This run uses the IHP SG13G2 PDK with a modified .lib file. The gates' delay, capacitance and power values were changed, so the results differ from those of the original IHP SG13G2. The other PDK files (.lef, .gds, wire RC) are unchanged.

File: src/rtl/shift_seq_pkg.sv
// Shared encodings for the shift/rotate sequencer: operation modes and FSM states.
package shift_seq_pkg;

  typedef enum logic [1:0] {
    MODE_SHR = 2'd0,
    MODE_SHL = 2'd1,
    MODE_ROR = 2'd2,
    MODE_ROL = 2'd3
  } mode_t;

  typedef enum logic [1:0] {
    IDLE  = 2'd0,
    SHIFT = 2'd1,
    DONE  = 2'd2
  } state_t;

endpackage : shift_seq_pkg

File: src/rtl/dff_reg.sv
// WIDTH parallel D flip-flops with synchronous active-high reset and load enable.
module dff_reg #(
  parameter int WIDTH = 8
) (
  input  logic             clk,
  input  logic             rst,
  input  logic             en,
  input  logic [WIDTH-1:0] d,
  output logic [WIDTH-1:0] q
);

  // Storage: clear on reset, capture d when enabled, otherwise hold.
  always_ff @(posedge clk) begin
    // NOTE: sequential state uses non-blocking assignments so every flop samples pre-edge values.
    if (rst)     q <= '0;
    else if (en) q <= d;
  end

endmodule : dff_reg

File: src/rtl/shift_seq_ctrl.sv
// Sequencer that parallel-loads a register, then applies a programmed number of
// shift/rotate steps one per clock and signals completion with busy/done.
module shift_seq_ctrl
  import shift_seq_pkg::*;
#(
  parameter  int WIDTH = 8,
  localparam int CNT_W = $clog2(WIDTH + 1)
) (
  input  logic             clk,
  input  logic             rst,
  input  logic             start,
  input  logic [1:0]       mode,
  input  logic [WIDTH-1:0] load_val,
  input  logic [CNT_W-1:0] shift_cnt,
  input  logic             serial_in,
  output logic [WIDTH-1:0] q,
  output logic             serial_out,
  output logic             busy,
  output logic             done
);

  localparam logic [CNT_W-1:0] WIDTH_CNT = CNT_W'(WIDTH);
  localparam logic [CNT_W-1:0] ONE_CNT   = CNT_W'(1);

  state_t           state_q, state_d;
  mode_t            mode_q, mode_d;
  logic [CNT_W-1:0] remaining_q, remaining_d;
  logic [WIDTH-1:0] q_d;
  logic             q_en;

  // One shift/rotate step of the register for the given mode.
  function automatic logic [WIDTH-1:0] step(input logic [WIDTH-1:0] cur,
                                            input mode_t            m,
                                            input logic             fill);
    case (m)
      MODE_SHR: step = {fill, cur[WIDTH-1:1]};
      MODE_SHL: step = {cur[WIDTH-2:0], fill};
      MODE_ROR: step = {cur[0], cur[WIDTH-1:1]};
      default:  step = {cur[WIDTH-2:0], cur[WIDTH-1]};
    endcase
  endfunction

  dff_reg #(.WIDTH(WIDTH)) u_dff_reg (
    .clk (clk),
    .rst (rst),
    .en  (q_en),
    .d   (q_d),
    .q   (q)
  );

  // Control state: FSM state, latched mode and remaining step count.
  always_ff @(posedge clk) begin
    if (rst) begin
      state_q     <= IDLE;
      mode_q      <= MODE_SHR;
      remaining_q <= '0;
    end else begin
      state_q     <= state_d;
      mode_q      <= mode_d;
      remaining_q <= remaining_d;
    end
  end

  // Next-state, register update and handshake outputs.
  always_comb begin
    // NOTE: every signal gets a default first so no path through the case infers a latch.
    state_d     = state_q;
    mode_d      = mode_q;
    remaining_d = remaining_q;
    q_d         = q;
    q_en        = 1'b0;
    busy        = (state_q != IDLE);
    done        = 1'b0;

    case (state_q)
      IDLE: begin
        if (start) begin
          q_en        = 1'b1;
          q_d         = load_val;
          mode_d      = mode_t'(mode);
          remaining_d = (shift_cnt > WIDTH_CNT) ? WIDTH_CNT : shift_cnt;
          state_d     = (remaining_d != '0) ? SHIFT : DONE;
        end
      end
      SHIFT: begin
        q_en        = 1'b1;
        q_d         = step(q, mode_q, serial_in);
        remaining_d = remaining_q - ONE_CNT;
        if (remaining_q == ONE_CNT) state_d = DONE;
      end
      DONE: begin
        done    = 1'b1;
        state_d = IDLE;
      end
      default: state_d = IDLE;
    endcase
  end

  // Bit about to leave: LSB for right-going modes, MSB for left-going modes.
  assign serial_out = (mode_q == MODE_SHR || mode_q == MODE_ROR) ? q[0] : q[WIDTH-1];

endmodule : shift_seq_ctrl

File: config.mk
export PLATFORM = ihp-sg13g2
export DESIGN_NAME = shift_seq_ctrl
export DESIGN_NICKNAME = d
export VERILOG_FILES = /design/src/rtl/shift_seq_pkg.sv /design/src/rtl/dff_reg.sv /design/src/rtl/shift_seq_ctrl.sv
export SDC_FILE = /design/constraint.sdc
export NUM_CORES = 1
export LEC_CHECK = 0
export BUFFER_PORTS_ARGS = -buffer_cell sg13g2_buf_2
export CAP_MARGIN = 20
export CORE_MARGIN = 20
export CORE_UTILIZATION = 48
export DETAILED_ROUTE_END_ITERATION = 8
export LIB_FILES = /design/modified/sg13g2_stdcell_typ_1p20V_25C.lib
export PLACE_DENSITY = 0.75
export SLEW_MARGIN = 20
export SYNTH_ARGS = -nofsm -noshare
export SYNTH_HDL_FRONTEND = slang
export SYNTH_SLANG_ARGS = --single-unit
File: constraint.sdc
create_clock -name clk -period 0.9 [get_ports clk]
set_clock_uncertainty 0.15 [all_clocks]
set_input_delay 0.18 -clock clk [delete_from_list [all_inputs] [get_ports clk]]
set_output_delay 0.18 -clock clk [all_outputs]
set_load 0.005 [all_outputs]
File: ihp-sg13g2_excerpts/config.mk
# Excerpt of ihp-sg13g2/config.mk
# The design's config.mk overrides what is set with ?=.
export DONT_USE_CELLS += \
sg13g2_lgcp_1 \
sg13g2_sighold \
sg13g2_slgcp_1 \
sg13g2_dfrbp_2
export MIN_ROUTING_LAYER    ?= Metal2
export MAX_ROUTING_LAYER    ?= Metal5
File: ihp-sg13g2_excerpts/tech.lef
# Excerpt of ihp-sg13g2/lef/sg13g2_tech.lef
LAYER Metal1
  TYPE ROUTING ;
  DIRECTION HORIZONTAL ;
  PITCH 0.42 ;
  WIDTH 0.16 ;
END Metal1
LAYER Metal2
  TYPE ROUTING ;
  DIRECTION VERTICAL ;
  PITCH 0.48 ;
  WIDTH 0.20 ;
END Metal2
LAYER Metal3
  TYPE ROUTING ;
  DIRECTION HORIZONTAL ;
  PITCH 0.42 ;
  WIDTH 0.20 ;
END Metal3
LAYER Metal4
  TYPE ROUTING ;
  DIRECTION VERTICAL ;
  PITCH 0.48 ;
  WIDTH 0.20 ;
END Metal4
LAYER Metal5
  TYPE ROUTING ;
  DIRECTION HORIZONTAL ;
  PITCH 0.42 ;
  WIDTH 0.20 ;
END Metal5
# Excerpt of ihp-sg13g2/lef/sg13g2_stdcell.lef
SITE CoreSite
  CLASS CORE ;
  SIZE 0.48 BY 3.78 ;
END CoreSite
File: ihp-sg13g2_excerpts/setRC.tcl
# Excerpt of ihp-sg13g2/setRC.tcl
# kohm/um and pF/um, for estimates until the routed wires are extracted.
set_layer_rc -layer Metal2 -resistance 2.53519E-03 -capacitance 1.69121E-04
set_layer_rc -layer Metal3 -resistance 1.54329E-03 -capacitance 1.82832E-04
set_layer_rc -layer Metal4 -resistance 6.31424E-04 -capacitance 1.66454E-04
set_layer_rc -layer Metal5 -resistance 6.84051E-04 -capacitance 8.57431E-05
set_wire_rc -signal -resistance 2.07259E-03 -capacitance 1.73072E-04
set_wire_rc -clock -resistance 2.48603E-03 -capacitance 1.44812E-04
File: ihp-sg13g2_excerpts/modified/cells.lib
/* Modified .lib (not the original IHP SG13G2 values) */
/* Excerpt of the modified library that the flow read. Cells: for some kinds of gate, the type with
   the most instances after synthesis of run 1. It also covers part of the worst setup path after
   synthesis of run 1. Delay tables are given for some arcs of that path, cut to the rows and
   columns near its slews and loads. Where several tables fit an arc's edges, the slowest sets its
   delay; tables that set no delay on this path are left out. Further tables are examples, with
   their first few index points only. Everything else is left out. */
/* /design/modified/sg13g2_stdcell_typ_1p20V_25C.lib (modified) */
library (sg13g2_stdcell_typ_1p20V_25C) {
  delay_model : table_lookup;
  capacitive_load_unit (1,pf);
  leakage_power_unit : "1pW";
  time_unit : "1ns";
  voltage_unit : "1V";
  nom_voltage : 1.2;
  power_lut_template (POWER_7x7ds1) {
    variable_1 : input_transition_time;
    variable_2 : total_output_net_capacitance;
  }
  lu_table_template (TIMING_DELAY_7x7ds1) {
    variable_1 : input_net_transition;
    variable_2 : total_output_net_capacitance;
  }
  power_lut_template (passive_POWER_7x1ds1) {
    variable_1 : input_transition_time;
  }
  cell (sg13g2_a221oi_1) {
    area : 14.5152;
    cell_leakage_power : 208.37;
    pin (Y) {
      direction : "output";
      function : "!((A1*A2)+(B1*B2)+C1)";
      timing () {
        related_pin : "B2";
        timing_sense : negative_unate;
        timing_type : combinational;
        when : "(A1 * !A2 * B1 * !C1)";
        cell_rise (TIMING_DELAY_7x7ds1) {
          index_1 ("0.0186, 0.0966, 0.174");
          index_2 ("0.001, 0.0234");
          values ( \
            "0.11807, 0.33759", \
            "0.149894, 0.371349", \
            "0.173238, 0.400775" \
          );
        }
      }
      internal_power () {
        related_pin : "C1";
        rise_power (POWER_7x7ds1) {
          index_1 ("0.0186, 0.0966, 0.174");
          index_2 ("0.001, 0.0234, 0.039");
          values ( \
            "0.00489435, 0.00530471, 0.00530608", \
            "0.00470618, 0.00499086, 0.00503628", \
            "0.00488295, 0.00499736, 0.00495813" \
          );
        }
      }
    }
    pin (A1) {
      direction : "input";
      capacitance : 0.00287755;
    }
    pin (A2) {
      direction : "input";
      capacitance : 0.0029124;
    }
    pin (B1) {
      direction : "input";
      capacitance : 0.00283679;
    }
    pin (B2) {
      direction : "input";
      capacitance : 0.00292997;
    }
    pin (C1) {
      direction : "input";
      capacitance : 0.00277022;
    }
  }
  cell (sg13g2_buf_16) {
    area : 45.36;
    pin (X) {
      direction : "output";
      function : "A";
      timing () {
        related_pin : "A";
        timing_sense : positive_unate;
        timing_type : combinational;
        cell_rise (TIMING_DELAY_7x7ds1) {
          index_1 ("0.0186, 0.0966, 0.174");
          index_2 ("0.001, 0.3744");
          values ( \
            "0.0447757, 0.103954", \
            "0.074888, 0.135021", \
            "0.0944208, 0.156166" \
          );
        }
      }
    }
    pin (A) {
      direction : "input";
      capacitance : 0.0173909;
    }
  }
  cell (sg13g2_buf_8) {
    area : 23.5872;
    cell_leakage_power : 1572.41;
    pin (X) {
      direction : "output";
      function : "A";
      timing () {
        related_pin : "A";
        timing_sense : positive_unate;
        timing_type : combinational;
        cell_rise (TIMING_DELAY_7x7ds1) {
          index_1 ("0.0186, 0.0966, 0.174");
          index_2 ("0.001, 0.1872, 0.312");
          values ( \
            "0.0446963, 0.102969, 0.138062", \
            "0.0749428, 0.134156, 0.16913", \
            "0.0946208, 0.155405, 0.190304" \
          );
        }
      }
    }
    pin (A) {
      direction : "input";
      capacitance : 0.0087371;
    }
  }
  cell (sg13g2_dfrbpq_1) {
    area : 48.9888;
    cell_leakage_power : 878.088;
    pin (Q) {
      direction : "output";
      function : "IQ";
      timing () {
        related_pin : "CLK";
        timing_sense : non_unate;
        timing_type : rising_edge;
        cell_rise (TIMING_DELAY_7x7ds1) {
          index_1 ("0.0186, 0.0966, 0.174");
          index_2 ("0.001, 0.0234");
          values ( \
            "0.129739, 0.183891", \
            "0.160923, 0.215553", \
            "0.182228, 0.236757" \
          );
        }
      }
    }
    pin (CLK) {
      direction : "input";
      capacitance : 0.00304665;
      internal_power () {
        rise_power (passive_POWER_7x1ds1) {
          index_1 ("0.0186, 0.0966, 0.174");
          values ( \
            "0.0122619, 0.0118332, 0.0118625" \
          );
        }
      }
    }
    pin (D) {
      direction : "input";
      capacitance : 0.00156158;
    }
    pin (RESET_B) {
      direction : "input";
      capacitance : 0.00559533;
    }
    ff (IQ,IQN) {
      clear : "RESET_B'";
      clocked_on : "CLK";
      next_state : "D";
    }
  }
  cell (sg13g2_inv_1) {
    area : 5.4432;
    cell_leakage_power : 70.5636;
    pin (Y) {
      direction : "output";
      function : "!(A)";
      timing () {
        related_pin : "A";
        timing_sense : negative_unate;
        timing_type : combinational;
        cell_rise (TIMING_DELAY_7x7ds1) {
          index_1 ("0.0186, 0.0966");
          index_2 ("0.001, 0.0234, 0.039");
          values ( \
            "0.0160405, 0.0662196, 0.0999469", \
            "0.0310701, 0.0993556, 0.134427" \
          );
        }
      }
    }
    pin (A) {
      direction : "input";
      capacitance : 0.0026954;
    }
  }
  cell (sg13g2_mux2_1) {
    area : 18.144;
    cell_leakage_power : 302.997;
    pin (X) {
      direction : "output";
      function : "(!S*A0)+(S*A1)";
      timing () {
        related_pin : "S";
        timing_sense : negative_unate;
        timing_type : combinational;
        when : "(A0 * !A1)";
        cell_fall (TIMING_DELAY_7x7ds1) {
          index_1 ("0.0186, 0.0966, 0.174");
          index_2 ("0.001, 0.0234, 0.039");
          values ( \
            "0.15524, 0.229246, 0.269708", \
            "0.192631, 0.266557, 0.307156", \
            "0.216458, 0.290251, 0.331017" \
          );
        }
      }
      internal_power () {
        related_pin : "S";
        rise_power (POWER_7x7ds1) {
          index_1 ("0.0186, 0.0966");
          index_2 ("0.001, 0.0234, 0.039");
          values ( \
            "0.0116183, 0.0121054, 0.0121406", \
            "0.0115014, 0.0119638, 0.0120386" \
          );
        }
      }
    }
    pin (A0) {
      direction : "input";
      capacitance : 0.00308641;
    }
    pin (A1) {
      direction : "input";
      capacitance : 0.00320192;
    }
    pin (S) {
      direction : "input";
      capacitance : 0.00560584;
    }
  }
  cell (sg13g2_nand2_1) {
    area : 7.2576;
    cell_leakage_power : 114.556;
    pin (Y) {
      direction : "output";
      function : "!(A*B)";
      timing () {
        related_pin : "A";
        timing_sense : negative_unate;
        timing_type : combinational;
        cell_rise (TIMING_DELAY_7x7ds1) {
          index_1 ("0.0186, 0.0966");
          index_2 ("0.001, 0.0234, 0.039");
          values ( \
            "0.0222636, 0.0851231, 0.127494", \
            "0.0428315, 0.126923, 0.170805" \
          );
        }
      }
    }
    pin (A) {
      direction : "input";
      capacitance : 0.00251076;
    }
    pin (B) {
      direction : "input";
      capacitance : 0.00259096;
    }
  }
  cell (sg13g2_nor2_1) {
    area : 7.2576;
    cell_leakage_power : 169.993;
    pin (Y) {
      direction : "output";
      function : "!(A+B)";
    }
    pin (A) {
      direction : "input";
      capacitance : 0.00386166;
    }
    pin (B) {
      direction : "input";
      capacitance : 0.00370721;
    }
  }
  cell (sg13g2_nor3_1) {
    area : 9.072;
    pin (Y) {
      direction : "output";
      function : "!(A+B+C)";
      timing () {
        related_pin : "B";
        timing_sense : negative_unate;
        timing_type : combinational;
        cell_fall (TIMING_DELAY_7x7ds1) {
          index_1 ("0.0186, 0.0966, 0.174");
          index_2 ("0.001, 0.0234");
          values ( \
            "0.0224354, 0.0629848", \
            "0.0455348, 0.1012", \
            "0.0585365, 0.130138" \
          );
        }
      }
    }
    pin (A) {
      direction : "input";
      capacitance : 0.00382394;
    }
    pin (B) {
      direction : "input";
      capacitance : 0.00383827;
    }
    pin (C) {
      direction : "input";
      capacitance : 0.00368143;
    }
  }
  cell (sg13g2_o21ai_1) {
    area : 9.072;
    cell_leakage_power : 160.833;
    pin (Y) {
      direction : "output";
      function : "!((A1+A2)*B1)";
      timing () {
        related_pin : "A1";
        timing_sense : negative_unate;
        timing_type : combinational;
        cell_rise (TIMING_DELAY_7x7ds1) {
          index_1 ("0.0186, 0.0966");
          index_2 ("0.001, 0.0234, 0.039");
          values ( \
            "0.0701836, 0.234808, 0.347533", \
            "0.100116, 0.268834, 0.381856" \
          );
        }
      }
    }
    pin (A1) {
      direction : "input";
      capacitance : 0.00310183;
    }
    pin (A2) {
      direction : "input";
      capacitance : 0.00307335;
    }
    pin (B1) {
      direction : "input";
      capacitance : 0.00295286;
    }
  }
  cell (sg13g2_or2_1) {
    area : 9.072;
    cell_leakage_power : 171.194;
    pin (X) {
      direction : "output";
      function : "(A+B)";
      timing () {
        related_pin : "A";
        timing_sense : positive_unate;
        timing_type : combinational;
        cell_rise (TIMING_DELAY_7x7ds1) {
          index_1 ("0.0186, 0.0966, 0.174");
          index_2 ("0.001, 0.0234, 0.039");
          values ( \
            "0.062567, 0.135799, 0.184009", \
            "0.103819, 0.177631, 0.225901", \
            "0.130422, 0.205199, 0.253423" \
          );
        }
      }
    }
    pin (A) {
      direction : "input";
      capacitance : 0.00241938;
    }
    pin (B) {
      direction : "input";
      capacitance : 0.00225118;
    }
  }
  cell (sg13g2_tiehi) {
    area : 7.2576;
    cell_leakage_power : 62.1307;
    pin (L_HI) {
      direction : "output";
      function : "1";
    }
  }
}
(results with the modified .lib)
Word level (Yosys, flattened, before mapping)
Index checks and enable logic that the tools add are counted.

$lt $le $gt $ge: 1. $add $sub $neg: 1. Multiplexer cells: 14. Equality and inequality tests: 7. Reductions and logical operators: 10.

Operators with widths (number): $pmux W8 S3 (1); $pmux W8 S2 (1); $mux W4 (2); $mux W8 (1); $pmux W4 S2 (1); $mux W2 (3); $reduce_and A2 Y1 (3); $eq A2 B1 Y1 const B (2); $eq A2 B2 Y1 const B (2); $eq A4 B1 Y1 const B (1); $gt A4 B4 Y1 const B (1); $logic_not A2 Y1 (2); $ne A2 B2 Y1 const B (2); $pmux W2 S2 (1); $reduce_bool A2 Y1 (2); $reduce_bool A4 Y1 (1); $sub A4 B1 Y4 const B (1); $mux W1 (3); $reduce_and A3 Y1 (1); $pmux W1 S2 (1); $logic_or A1 B1 Y1 (1).

Register bits after elaboration: 16. Output and inout bits: 11. Bits of input ports: 18. Word-level logic and storage cells: 37.

Longest topological paths before layout
Gate-level depths: netlist of run 1.

Depth in word-level cells: 6. Depth in mapped cells: 6. Mapped depth without buffers: 4.

Cells and area by module
A second synthesis of run 1 with hierarchy kept.

Cells, all modules: 137. Area, all modules: 1970.1 um^2.

Modules (own cells, without submodules): shift_seq_ctrl (cells an instance 103, sequential area each 391.9 um^2, times used 1, area each 1333.2 um^2); dff_reg (cells an instance 34, sequential area each 391.9 um^2, times used 1, area each 636.9 um^2).

Worst setup path before layout of run 1
No wires, ideal clock.

Path type: flip-flop to flip-flop. Start point: register mode_q[0]. End point: register u_dff_reg.q[1]. Setup time: 102 ps. Path buffers: 2. Path slack: 20 ps. Cell stages (with the launch flop): 6. Arrival: 628 ps. Data required time: 648 ps. Period minus slack after synthesis: 880 ps. Path through: dfrbpq_1 > buf_8 > buf_16 > mux2_1 > a221oi_1 > nor3_1.

Word-level cells in the longest chain between the ends: 3. Elaborated cells between the ends (all ways): 5. Those cells by class: eq/ne (2); mux (2); reduce/logical (1).

Ends and longest elaborated chain: from (decl) (RTL line shift_seq_ctrl.sv:26) `mode_t mode_q, mode_d;`; from (signal assigned) (RTL line shift_seq_ctrl.sv:59) `mode_q <= mode_d;`; $eq A2 B2 Y1 (tied with other cells) (RTL line shift_seq_ctrl.sv:35) `case (m)`; $pmux W8 S3 (*) (RTL line shift_seq_ctrl.sv:35); $pmux W8 S2 (*) (RTL line shift_seq_ctrl.sv:75) `case (state_q)`; to (signal assigned) (RTL line dff_reg.sv:15) `if (rst) q <= '0;`; to (signal assigned) (RTL line dff_reg.sv:16) `else if (en) q <= d;`; to (decl) (RTL line dff_reg.sv:9) `output logic [WIDTH-1:0] q`.

Mark *: on every way between the ends. The rest lies on a longest branch, timed or not. A chain may end at the register's enable or synchronous reset.

Worst setup path in the final report of run 1
Start point: register state_q[0]. End point: register remaining_q[3].

Word-level cells in the longest chain between the ends: 3. Elaborated cells between the ends (all ways): 6. Those cells by class: eq/ne (2); mux (1); reduce/logical (3).

Ends and longest elaborated chain: from (decl) (RTL line shift_seq_ctrl.sv:25) `state_t state_q, state_d;`; from (signal assigned) (RTL line shift_seq_ctrl.sv:58) `state_q <= state_d;`; $eq A2 B1 Y1 / $logic_not A2 Y1 (equally long branches) (RTL line shift_seq_ctrl.sv:75); $reduce_bool A2 Y1 (no line) / $ne A2 B2 Y1 (equally long branches); $reduce_and A2 Y1 (no line); to (signal assigned) (RTL line shift_seq_ctrl.sv:60) `remaining_q <= remaining_d;`; to (decl) (RTL line shift_seq_ctrl.sv:27) `logic [CNT_W-1:0] remaining_q, remaining_d;`.

Parallel ways exist; a longest one is shown, timed or not.

Cells and area after synthesis of run 1, for the excerpt's cell types
Cells by type: dfrbpq_1 (number 16, total area 783.8 um^2); nor2_1 (number 13, total area 94.3 um^2); o21ai_1 (number 11, total area 99.8 um^2); a221oi_1 (number 9, total area 130.6 um^2); nor3_1 (number 8, total area 72.6 um^2); inv_1 (number 8, total area 43.5 um^2); nand2_1 (number 7, total area 50.8 um^2); mux2_1 (number 6, total area 108.9 um^2); or2_1 (number 4, total area 36.3 um^2); buf_8 (number 2, total area 47.2 um^2); buf_16 (number 1, total area 45.4 um^2); tiehi (number 1, total area 7.3 um^2); types not in the excerpt (16) (number 33, total area 357.4 um^2); total (number 119, total area 1877.9 um^2).

Worst setup path after synthesis of run 1, arc by arc
No wires, ideal clock.

Path type: flip-flop to flip-flop. Clock arrival at the launching flip-flop: 0.0000 ns.

Arcs: dfrbpq_1 (arc CLK -> Q, edges rise -> rise, input slew 0.0000 ns, fanout 1, load capacitance 0.0089 pF, arc delay 0.1413 ns, arrival at the output 0.1413 ns); buf_8 (arc A -> X, edges rise -> rise, input slew 0.0394 ns, fanout 5, load capacitance 0.0403 pF, arc delay 0.0651 ns, arrival at the output 0.2064 ns); buf_16 (arc A -> X, edges rise -> rise, input slew 0.0274 ns, fanout 10, load capacitance 0.0318 pF, arc delay 0.0530 ns, arrival at the output 0.2595 ns); mux2_1 (arc S -> X, edges rise -> fall, input slew 0.0178 ns, fanout 1, load capacitance 0.0029 pF, arc delay 0.1610 ns, arrival at the output 0.4205 ns); a221oi_1 (arc B2 -> Y, edges fall -> rise, input slew 0.0396 ns, fanout 1, load capacitance 0.0038 pF, arc delay 0.1544 ns, arrival at the output 0.5749 ns); nor3_1 (arc B -> Y, edges rise -> fall, input slew 0.1300 ns, fanout 1, load capacitance 0.0016 pF, arc delay 0.0527 ns, arrival at the output 0.6276 ns).

Arrival: 0.6276 ns. Data required time: 0.6480 ns. Path slack: 0.0204 ns.

(results with the modified .lib)
==> results, run 1 <==
- After detailed routing, no signal wire sits above Metal4.
- Leaving out fill and tap cells, the most frequent cells in the layout are buf_2, buf_1, tiehi.
- Measured along the x axis, the die boundary spans 103 um.
- The data arrival time of the critical path is approximately 850 ps.
- Static timing analysis puts the maximum clock frequency at 1030 MHz.
- The die footprint is 0.0105 mm2.
- Overall power consumption after layout is estimated at 0.00215 W.
- The H-tree was split into 2 levels.
- For this block, the initial DRC count from the detailed router was 125.
- The number of port buffers is 28.
- Setup violations remaining at the end of the flow were counted as 13.
- The worst hold slack after final layout is 34.1 ps.
- In this run the worst setup path begins at state_q[0].
- The number of cell instances on the worst register-to-register path is 5.
- The number of antenna diodes in the final layout is 0.
- Synthesis produced a netlist whose cell count is between 100 and 150.
- Wires add up to 4.61 mm.
- The category of the most critical setup path is flip-flop to flip-flop.
- The number of buffers added by the clock tree synthesis step is 5.
- The via count of the first global-routing pass is roughly 1100.
- The number of antenna violations at the first check in global routing is 0.
- After filler insertion, the fill cell instance count of the layout stands at 154.
- Summing every instance area after synthesis gives 0.00188 mm2.
- The cell area after placement is 0.00235 mm2.
- The max-fanout violation count is 0.
- Setup slack on the critical path of the routed design comes to -69.6 ps.
- For the pin with the worst max-slew slack, the measured transition is around 170 ps.
- For this design, the sink count on the clock tree is 16.
- The final route contains 1132 vias.
- The clock reaches the later pin of the worst-skew pair after roughly 160 ps.
- The share of post-route cells with drive strength above 1 is 37.6%.
- The total track usage is between 6 and 7%.
- Max-cap violations in this run came to 0.
- The design received a total of 0 well taps at floorplan.
- The end point of the critical path is remaining_q[3].
- In the routed layout, each cell is associated on average with a via count of 5.75.
- The type of the most critical hold path is input port to flip-flop.
- The type of element capturing the critical path is a flip-flop.
- The main combinational cell family by area after synthesis is simple AND/OR/NAND/NOR gates.
- The final period utilization is 108%.
- The hold violation count in the final report is 0.
- Summed over all nets, wire length on Metal4 after detailed routing comes to 199 um.
- The basic-gate share of the synthesized area counting and, or, nand and nor cells is 24.6%.
- The area fraction in compound gates after synthesis is 18.5%.
- Setup repair after global routing could not meet its margin everywhere.
- The number of rows in the core area is 15.
- The first global-routing pass estimated 7.04 mm of wire.
- The number of warnings issued by yosys is 1.
- The final reports fail on setup timing.
- The routed length on Metal3 is between 1.5 and 2 mm.
- The final antenna-violating net count is 0.
- The final count of pins violating max slew is 0.
- Counting flops and latches in the post-synthesis netlist gives 16.
- The root cell of the clock tree is buf_2.
- The run finished, with violations left.
- The initial standard-cell utilization of the core is 53.5%.
- The required time reported for the critical path endpoint is 780 ps.
- The clock tree from TritonCTS is built.
- For this design the static power due to leakage is 110 nW.
- The routed design could run at a clock period as short as 970 ps.
- In this run the worst path has a maximum fanout of 4.
- After legalization and detailed placement, the total HPWL measured 3.42 mm.
- The post-synthesis sequential area ratio is 41.7%.
- The core box area is 0.00351 mm2.
- The final net count is 217.
- After detailed routing, the average wire length per cell comes to 23.4 um.
- For this run, the detailed router's first-pass iteration total came to 4.
- The number of I/O pins is 29.
- With fillers left out, the area of the finished cells amounts to 0.00270 mm2.
- The post-synthesis cell type count is 28.
- Power spread over the standard cell area amounts to 795 mW/mm2.
- The average instance in the mapped netlist occupies 15.8 um2.
- The post-route DRC violation count is 0.
- The most common cell after layout, fill and taps aside is buf_2.
- In this run, post-CTS hold repair placed 0 buffers.
- Summing the areas of all xor and xnor instances in the mapped netlist gives 0% of the synthesized area.
- The wire length on Metal2 is roughly 2.6 mm.
- The register-to-register setup slack is -70 ps.
- For this run the aggregate overflow at the end of global routing stands at 0.
- VDD sags by at most a little over 7 mV.
- The reg-to-reg endpoint is remaining_q[3].
- The largest net degree at the start of global routing is 9.
- The floorplan step set the die height to 103 um.
- After clock tree synthesis, the clock-pin slew on the worst setup and hold paths is ~50 ps.
- The maximum buffer depth of the clock tree is 2.
- The worst pin sits at a relative slew slack of 93.1%.
- Multiplexer cells account for under 10% of the synthesized area.
- The nature of the critical path startpoint is a flip-flop.
- At the end of routability-driven placement, the weighted congestion stood at 0.490.
- The worst register-to-register path begins at state_q[0].
- From synthesis to final layout, the design area changed by 43.7%.
[registers in the layout, summed over array words and instances, names as in the netlist]
register,flops
mode_q,2
remaining_q,4
state_q,2
u_dff_reg.q,8
[per-layer routing]
metal   up-vias  track usage, %
Metal4        0               0
Metal3       35            8.31
Metal5        -               0
Metal2      518            17.6
Metal1      579               -
[final cells by class]
cell class	instances	area (um2)	area share, %
multi-input combinational	88	987	36.6
sequential	16	791	29.3
timing repair buffer	64	715	26.5
tie	16	116	4.30
clock buffer	5	45.4	1.68
inverter	8	43.5	1.61
[worst min path at each step]
stage                     cells past startpoint              to           start  slack [ps]
after global routing                          3       mode_q[1]         mode[1]          20
after CTS                                     3       mode_q[1]         mode[1]          20
after floorplan                               1  remaining_q[1]             rst          80
after detailed placement                      2  u_dff_reg.q[6]  u_dff_reg.q[6]         130
final                                         3       mode_q[1]         mode[1]          30
after global placement                        2  u_dff_reg.q[3]  u_dff_reg.q[3]         120
[power breakdown]
| group | total (W) | internal, W | switching, W |
|---|---|---|---|
| Sequential | 0.00124 | 0.00118 | 0.0000590 |
| Clock | 0.000321 | 0.000136 | 0.000184 |
| Combinational | 0.000587 | 0.000344 | 0.000243 |
| Total | 0.00215 | 0.00166 | 0.000486 |
[worst max-delay path: stages, from the launching register on]
cell	delay (ps)
dfrbpq_2	180
buf_2	70
nor2b_2	150
nor2_2	50
a21o_1	120
a221oi_1	130
[repair_timing]
| item | CTS | global route |
|---|---|---|
| setup buffers | 7 | 3 |
| pin swaps | 7 | 14 |
| gates cloned | 0 | 0 |
| endpoints found under the setup margin | 8 | 19 |
| resized for setup | 15 | 21 |
[kinds of logic after synthesis]
logic type      after synthesis
buf+inv                      14
mux                           6
compound gates               31
other cells                   1
flops                        16
simple gates                 51
[cell usage after synthesis]
library cell / n / area (um2)
a21oi_2: 1 / 14.5
nand2_2: 1 / 10.9
buf_4: 1 / 14.5
nand2b_2: 1 / 14.5
buf_16: 1 / 45.4
mux2_1: 6 / 109
o21ai_1: 11 / 99.8
buf_8: 2 / 47.2
nor2_2: 3 / 32.7
a21oi_1: 6 / 54.4
or2_1: 4 / 36.3
dfrbpq_1: 16 / 784
a22oi_1: 1 / 10.8
a21o_1: 3 / 38.1
nand2b_1: 4 / 36.3
buf_2: 1 / 9.07
nor2_1: 13 / 94.3
a221oi_1: 9 / 131
nor4_1: 4 / 43.5
nor4_2: 1 / 21.8
nand2_1: 7 / 50.8
inv_1: 8 / 43.5
buf_1: 1 / 7.26
tiehi: 1 / 7.26
nor2b_1: 3 / 27.2
nor3_1: 8 / 72.6
nor2b_2: 1 / 12.7
nand3_1: 1 / 9.07
[through the flow]
stage | utilization [%] | setup slack (ps) | setup TNS (ps) | std cells
5_1_grt | 76.8 | -95.6 | -1030 | 197
3_5_place_dp | 67.0 | -87.5 | -297 | 182
4_1_cts | 73.3 | -49.4 | -261 | 194
3_3_place_gp | 67.0 | -28.6 | -47.4 | 182
6_report | 76.8 | -69.6 | -446 | 197
2_1_floorplan | - | 20.4 | 0 | 134
No activity file was read; power rests on OpenSTA's default activity.
==> inputs of run 2 (changes only) <==
--- a/config.mk
+++ b/config.mk
@@ -9,4 +9,5 @@
 export CAP_MARGIN = 20
-export CORE_MARGIN = 20
+export CORE_MARGIN = 25
 export CORE_UTILIZATION = 48
+export CTS_CLUSTER_DIAMETER = 100
 export DETAILED_ROUTE_END_ITERATION = 8
--- a/constraint.sdc
+++ b/constraint.sdc
@@ -4,2 +4,2 @@
 set_output_delay 0.18 -clock clk [all_outputs]
-set_load 0.005 [all_outputs]
+set_load 0.05 [all_outputs]
(results with the modified .lib)
==> results, run 2 (synthesis results as in run 1) <==
- The data arrival time of the critical path is 870 ps (was 850 ps).
- The number of clock sinks is 16 (unchanged).
- The chip width is 113 um (was 103 um).
- The clock tree from TritonCTS is built (unchanged).
- The maximum level of the CTS H-tree is 2 (unchanged).
- The core box area was 0.00374 mm2 (was 0.00351 mm2).
- The global-route wire length before repair is 7.18 mm (was 7.04 mm).
- Result of the run: finished with violations (unchanged).
- The register area is 793 um2 (was 791 um2).
- The final antenna-violating net count is 0 (unchanged).
- The max-fanout violation count is 0 (unchanged).
- The largest net degree at the start of global routing was 9 (unchanged).
- The slew at the pin closest to its max-slew limit is 190 ps (was 172 ps).
- The area added between synthesis and finish is 45.0% (was 43.7%).
- The instance count after placement with tap cells included is 183 (was 182).
- The type of the most critical hold path is input port to flip-flop (unchanged).
- The final period utilization is 108% (about the same).
- The via count of the first global-routing pass is 1091 (was 1096).
- The maximum buffer depth of the clock tree is 2 (unchanged).
- Top Registers: u_dff_reg.q x8, remaining_q x4 (unchanged).
- The setup TNS after final layout came to -332 ps (was -446 ps).
- The number of rows in the core area is 16 (was 15).
- The number of max-cap violations is 0 (unchanged).
- The number of I/O pins is 29 (unchanged).
- The leakage power total came to 126 nW (was 110 nW).
- The non-filler instance count after layout was 199 (was 197).
- The post-layout minimum cycle time is 972 ps (was 970 ps).
- The via total after detailed routing is 1204 (was 1132).
- The number of fill cells in the layout is 168 (was 154).
- Highest-count cells in the layout ignoring fill and taps: buf_2, buf_1, tiehi (unchanged).
- The most common cell after layout, fill and taps aside is buf_2 (unchanged).
- The type of element capturing the critical path is a flip-flop (unchanged).
- The maximum resistive drop on vdd was 8.37 mV (was 7.17 mV).
- Violations in the final reports: setup timing (unchanged).
- The routed length per instance is 25.0 um (was 23.4 um).
- The required time reported for the critical path endpoint is 790 ps (was 780 ps).
- The category of the most critical setup path is flip-flop to flip-flop (unchanged).
- The die footprint was 0.0127 mm2 (was 0.0105 mm2).
- The largest fanout on the critical path is 5 (was 4).
- The flip-flop count of the largest register after layout is 8 (unchanged).
- The post-route DRC violation count is 0 (unchanged).
- The total track usage is 5.26% (was 6.17%).
- The final number of setup-violating endpoints is 8 (was 13).
- The share of post-route cells with drive strength above 1 is 35.2% (was 37.6%).
- The total congestion overflow after global routing is 0 (unchanged).
- The well tap count is 0 (unchanged).
- The estimated wirelength of the detail-placed design is 3.72 mm (was 3.42 mm).
- The final worst setup slack is -71.6 ps (was -69.6 ps).
- The total wirelength of the detailed-routed design is 4.98 mm (was 4.61 mm).
- The number of buffers added by the clock tree synthesis step is 5 (unchanged).
- The clock latency on the worst-skew pair is 150 ps (was 160 ps).
- The final net count came to 217 (unchanged).
- The areal power density over the cells is 841 mW/mm2 (was 795 mW/mm2).
- The vertical die dimension was 113 um (was 103 um).
- The multi-input gate area in the final layout is 963 um2 (was 987 um2).
- The final count of pins violating max slew is 0 (unchanged).
- The initial standard-cell utilization of the core came to 50.1% (was 53.5%).
- The register with the highest flop count is u_dff_reg.q (unchanged).
- The clock transition at the registers of the reported paths is 50 ps (about the same).
- Setup repair after global routing missed its margin: yes (unchanged).
- The nature of the critical path startpoint is a flip-flop (unchanged).
- The maximum clock frequency came to 1030 MHz (about the same).
- The worst slew margin relative to its limit came to 92.4% (was 93.1%).
- The number of antenna violations at the first check in global routing came to 0 (unchanged).
- The count of TritonRoute iterations in the first routing pass was 4 (unchanged).
- The violation count after the first detailed-routing iteration is 153 (was 125).
- The antenna diode instance count is 0 (unchanged).
- The root cell of the clock tree is buf_2 (unchanged).
- The routability congestion estimate from global placement is 0.511 (was 0.490).
- The number of port buffers was 28 (unchanged).
- The hold violation count in the final report is 0 (unchanged).
- The mean number of vias per cell is 6.05 (was 5.75).
==> run 2: changes by cell type in the layout (fill, tap and decap cells not counted), moves of 2 or more <==
cell | previous run | this run
buf_2 | 41 | 33
buf_1 | 18 | 24
buf_4 | 0 | 2
inv_1 | 8 | 6
nor4_1 | 2 | 4
nor4_2 | 3 | 1
==> run 2: what timing repair did <==
item | 4_1_cts | 5_1_grt
setup endpoints to repair | 14 | 18
hold buffers | 1 | 0
pin swaps | 10 | 13
cloned | 0 | 0
resized for setup | 21 | 16
endpoints found under the hold margin | 1 | 0
setup buffers | 6 | 2
==> run 2: area by class of cell <==
| cell class | count | area share (%) |
|---|---|---|
| inverter | 8 | 1.87 |
| multi-input combinational | 88 | 35.4 |
| timing repair buffer | 64 | 27.2 |
| sequential | 16 | 29.1 |
| clock buffer | 7 | 2.20 |
| tie | 16 | 4.26 |
==> run 2: metal layers <==
metal,wire [um],part of all wire [%],track usage [%],vias to the layer above
Metal5,2,0.040,0,-
Metal4,242,4.9,0.304,2
Metal3,1940,39,7.25,57
Metal2,2790,56,14.4,567
Metal1,-,-,-,578
==> run 2: final timing paths <==
path                        from              to  slack (ps)  cells past startpoint
hold reg to reg   u_dff_reg.q[5]  u_dff_reg.q[5]         130                      2
setup reg to reg      state_q[1]  remaining_q[2]         -70                      6
hold / removal           mode[1]       mode_q[1]          40                      3
setup / recovery      state_q[1]  remaining_q[2]         -70                      6
==> run 2: power by group <==
part	switching, W	total (W)	internal, W
clock network	0.000178	0.000345	0.000167
logic	0.000341	0.000703	0.000362
registers	0.0000610	0.00124	0.00118
total	0.000580	0.00229	0.00171
==> run 2: per-stage QoR <==
stage	utilization (%)	setup WS, ps	power, W	instance area [um2]	hold WS (ps)
floorplan	-	-108	0.00161	1990	79.6
global placement	63.0	-61.0	0.00179	2360	113
detailed placement	63.0	-84.2	0.00180	2360	115
CTS	69.0	-52.3	0.00221	2590	29.9
global route	72.7	-102	0.00238	2720	34.2
finish	72.7	-71.6	0.00229	2720	44.1
==> run 2: critical path, cell delays in order (launching register included) <==
cell      delay [ps]
dfrbpq_2         170
buf_1             70
nor2b_2          120
buf_1             80
nor3_1            30
o21ai_1          140
a21oi_1          100
==> inputs of run 3 (changes only) <==
==> constraint.sdc (replaced) <==
create_clock -name clk -period 0.9 [get_ports clk]
set_clock_uncertainty 0.15 [all_clocks]
set_input_delay 0.09 -clock clk [delete_from_list [all_inputs] [get_ports clk]]
set_output_delay 0.09 -clock clk [all_outputs]
set_load 0.05 [all_outputs]
(results with the modified .lib)
==> results, run 3 (synthesis results as in run 1) <==
- Result of the run: finished with violations (unchanged).
- Violations in the final reports: setup timing (unchanged).
- The total track usage is 5.15% (was 5.26%).
- The hold violation count in the final report was 0 (unchanged).
- The data arrival time of the critical path is 780 ps (was 870 ps).
- The cell area after layout is 0.00272 mm2 (about the same).
- The number of buffers added by the clock tree synthesis step came to 5 (unchanged).
- The total wirelength of the detailed-routed design came to 4.90 mm (was 4.98 mm).
- The number of max-cap violations is 0 (unchanged).
- The initial standard-cell utilization of the core is 50.1% (unchanged).
- The clock tree from TritonCTS was built (unchanged).
- The post-layout minimum cycle time is 921 ps (was 972 ps).
- The largest stage delay on the critical path is 200 ps (was 170 ps).
- The via count of the first global-routing pass is 1107 (was 1091).
- Crit path cell chain: nand2b_2, buf_2, o21ai_1, a221oi_1 (was buf_1, nor2b_2, buf_1, nor3_1, o21ai_1, a21oi_1).
- The routed length per instance came to 24.6 um (was 25.0 um).
- The source of the critical timing path was state_q[1] (unchanged).
- Top Registers: u_dff_reg.q x8, remaining_q x4 (unchanged).
- The vertical die dimension is 113 um (unchanged).
- The nature of the critical path startpoint is a flip-flop (unchanged).
- The buffers plus inverters on the worst setup path was 1 (was 2).
- The required time reported for the critical path endpoint is 760 ps (was 790 ps).
- The root cell of the clock tree is buf_2 (unchanged).
- The maximum clock frequency is 1090 MHz (was 1030 MHz).
- The number of fill cells in the layout is 167 (was 168).
- The type of element capturing the critical path is a flip-flop (unchanged).
- The setup TNS after final layout is -103 ps (was -332 ps).
- The clock transition at the registers of the reported paths was 50 ps (about the same).
- The well tap count is 0 (unchanged).
- The count of TritonRoute iterations in the first routing pass is 4 (unchanged).
- The kind of cell adding the most delay to the critical path is compound AO/OA/AOI/OAI gates (unchanged).
- The slew at the pin closest to its max-slew limit is 189 ps (was 190 ps).
- The clock latency on the worst-skew pair is 150 ps (about the same).
- The antenna diode instance count is 0 (unchanged).
- The register with the highest flop count is u_dff_reg.q (unchanged).
- The final number of setup-violating endpoints is 8 (unchanged).
- The most common cell after layout, fill and taps aside is buf_2 (unchanged).
- The number of port buffers is 28 (unchanged).
- The cell with the largest stage delay on the worst path is dfrbpq_2 (unchanged).
- The estimated wirelength of the detail-placed design was 3.49 mm (was 3.72 mm).
- The cell area after placement is 0.00227 mm2 (was 0.00236 mm2).
- The number of rows in the core area is 16 (unchanged).
- The share of post-route cells with drive strength above 1 was 36.2% (was 35.2%).
- The number of I/O pins was 29 (unchanged).
- The global-route wire length before repair is 7.12 mm (was 7.18 mm).
- The number of antenna violations at the first check in global routing is 0 (unchanged).
- The routability congestion estimate from global placement is 0.512 (was 0.511).
- The worst slew margin relative to its limit is 92.5% (was 92.4%).
- The type of the most critical hold path was input port to flip-flop (unchanged).
- The violation count after the first detailed-routing iteration was 102 (was 153).
- The die footprint was 0.0127 mm2 (unchanged).
- The via total after detailed routing is 1160 (was 1204).
- The maximum buffer depth of the clock tree was 2 (unchanged).
- The max-fanout violation count is 0 (unchanged).
- The area added between synthesis and finish is 44.6% (was 45.0%).
- The leakage power total was 125 nW (was 126 nW).
- The maximum resistive drop on vdd is 5.42 mV (was 8.37 mV).
- The final net count is 217 (unchanged).
- The areal power density over the cells came to 829 mW/mm2 (was 841 mW/mm2).
- Highest-count cells in the layout ignoring fill and taps: buf_2, buf_1, tiehi (unchanged).
- The largest net degree at the start of global routing was 9 (unchanged).
- The final antenna-violating net count is 0 (unchanged).
- The flip-flop count of the largest register after layout is 8 (unchanged).
- The power after layout was 0.00225 W (was 0.00229 W).
- The startpoint of the worst-slack reg-to-reg timing path is state_q[1] (unchanged).
- The final count of pins violating max slew is 0 (unchanged).
- The maximum level of the CTS H-tree is 2 (unchanged).
- The worst hold slack after final layout was 32.5 ps (was 44.1 ps).
- The largest fanout on the critical path is 7 (was 5).
- The number of clock sinks is 16 (unchanged).
- The start point of the worst hold path is load_val[3] (was mode[1]).
- The final period utilization is 102% (was 108%).
- The category of the most critical setup path is flip-flop to flip-flop (unchanged).
- The final worst setup slack is -21.0 ps (was -71.6 ps).
- The total congestion overflow after global routing was 0 (unchanged).
- Setup repair after global routing missed its margin: yes (unchanged).
- The core box area came to 0.00374 mm2 (unchanged).
- The chip width is 113 um (unchanged).
- The mean number of vias per cell was 5.83 (was 6.05).
- The post-route DRC violation count is 0 (unchanged).
## run 3: final timing paths
check	slack (ps)	cells past startpoint	to
hold reg to reg	150	2	u_dff_reg.q[5]
hold / removal	30	3	u_dff_reg.q[3]
setup / recovery	-20	4	u_dff_reg.q[7]
setup reg to reg	-20	4	u_dff_reg.q[7]
## run 3: per-stage QoR
| stage | instances | setup WS (ps) | utilization, % |
|---|---|---|---|
| final | 199 | -21.0 | 72.5 |
| after global routing | 199 | -67.9 | 72.5 |
| after global placement | 175 | -11.4 | 60.7 |
| after floorplan | 134 | -17.6 | - |
| after CTS | 193 | -5.62 | 67.6 |
| after detailed placement | 175 | -47.5 | 60.7 |
## run 3: tightest hold or removal path, cell delays in order
cell and delay (ps):
buf_2 40, a221oi_1 130, nor3_1 40
## run 3: routing by layer
metal | vias up | wire length (um) | share of wire (%) | track usage [%]
Metal5 | - | 0 | 0 | 0
Metal4 | 0 | 300 | 6.1 | 0
Metal3 | 48 | 1970 | 40 | 7.33
Metal2 | 536 | 2630 | 54 | 14.1
Metal1 | 576 | - | - | -
## run 3: final cells by class
cell class / instances / area (um2) / area share [%]
timing repair buffer: 64 / 709 / 26.1
sequential: 16 / 795 / 29.3
inverter: 8 / 47.2 / 1.74
clock buffer: 7 / 59.9 / 2.20
multi-input combinational: 88 / 989 / 36.4
tie: 16 / 116 / 4.28
## run 3: repair_timing
action,CTS,global route
hold endpoints to repair,4,0
hold buffers,6,0
pin swaps,3,21
setup endpoints to repair,14,17
setup buffers,5,7
gates resized for setup,10,23
## run 3: power breakdown
group	internal, W	total [W]	switching, W
clock	0.000167	0.000338	0.000172
combinational	0.000335	0.000665	0.000329
sequential	0.00118	0.00125	0.0000659
total	0.00168	0.00225	0.000567
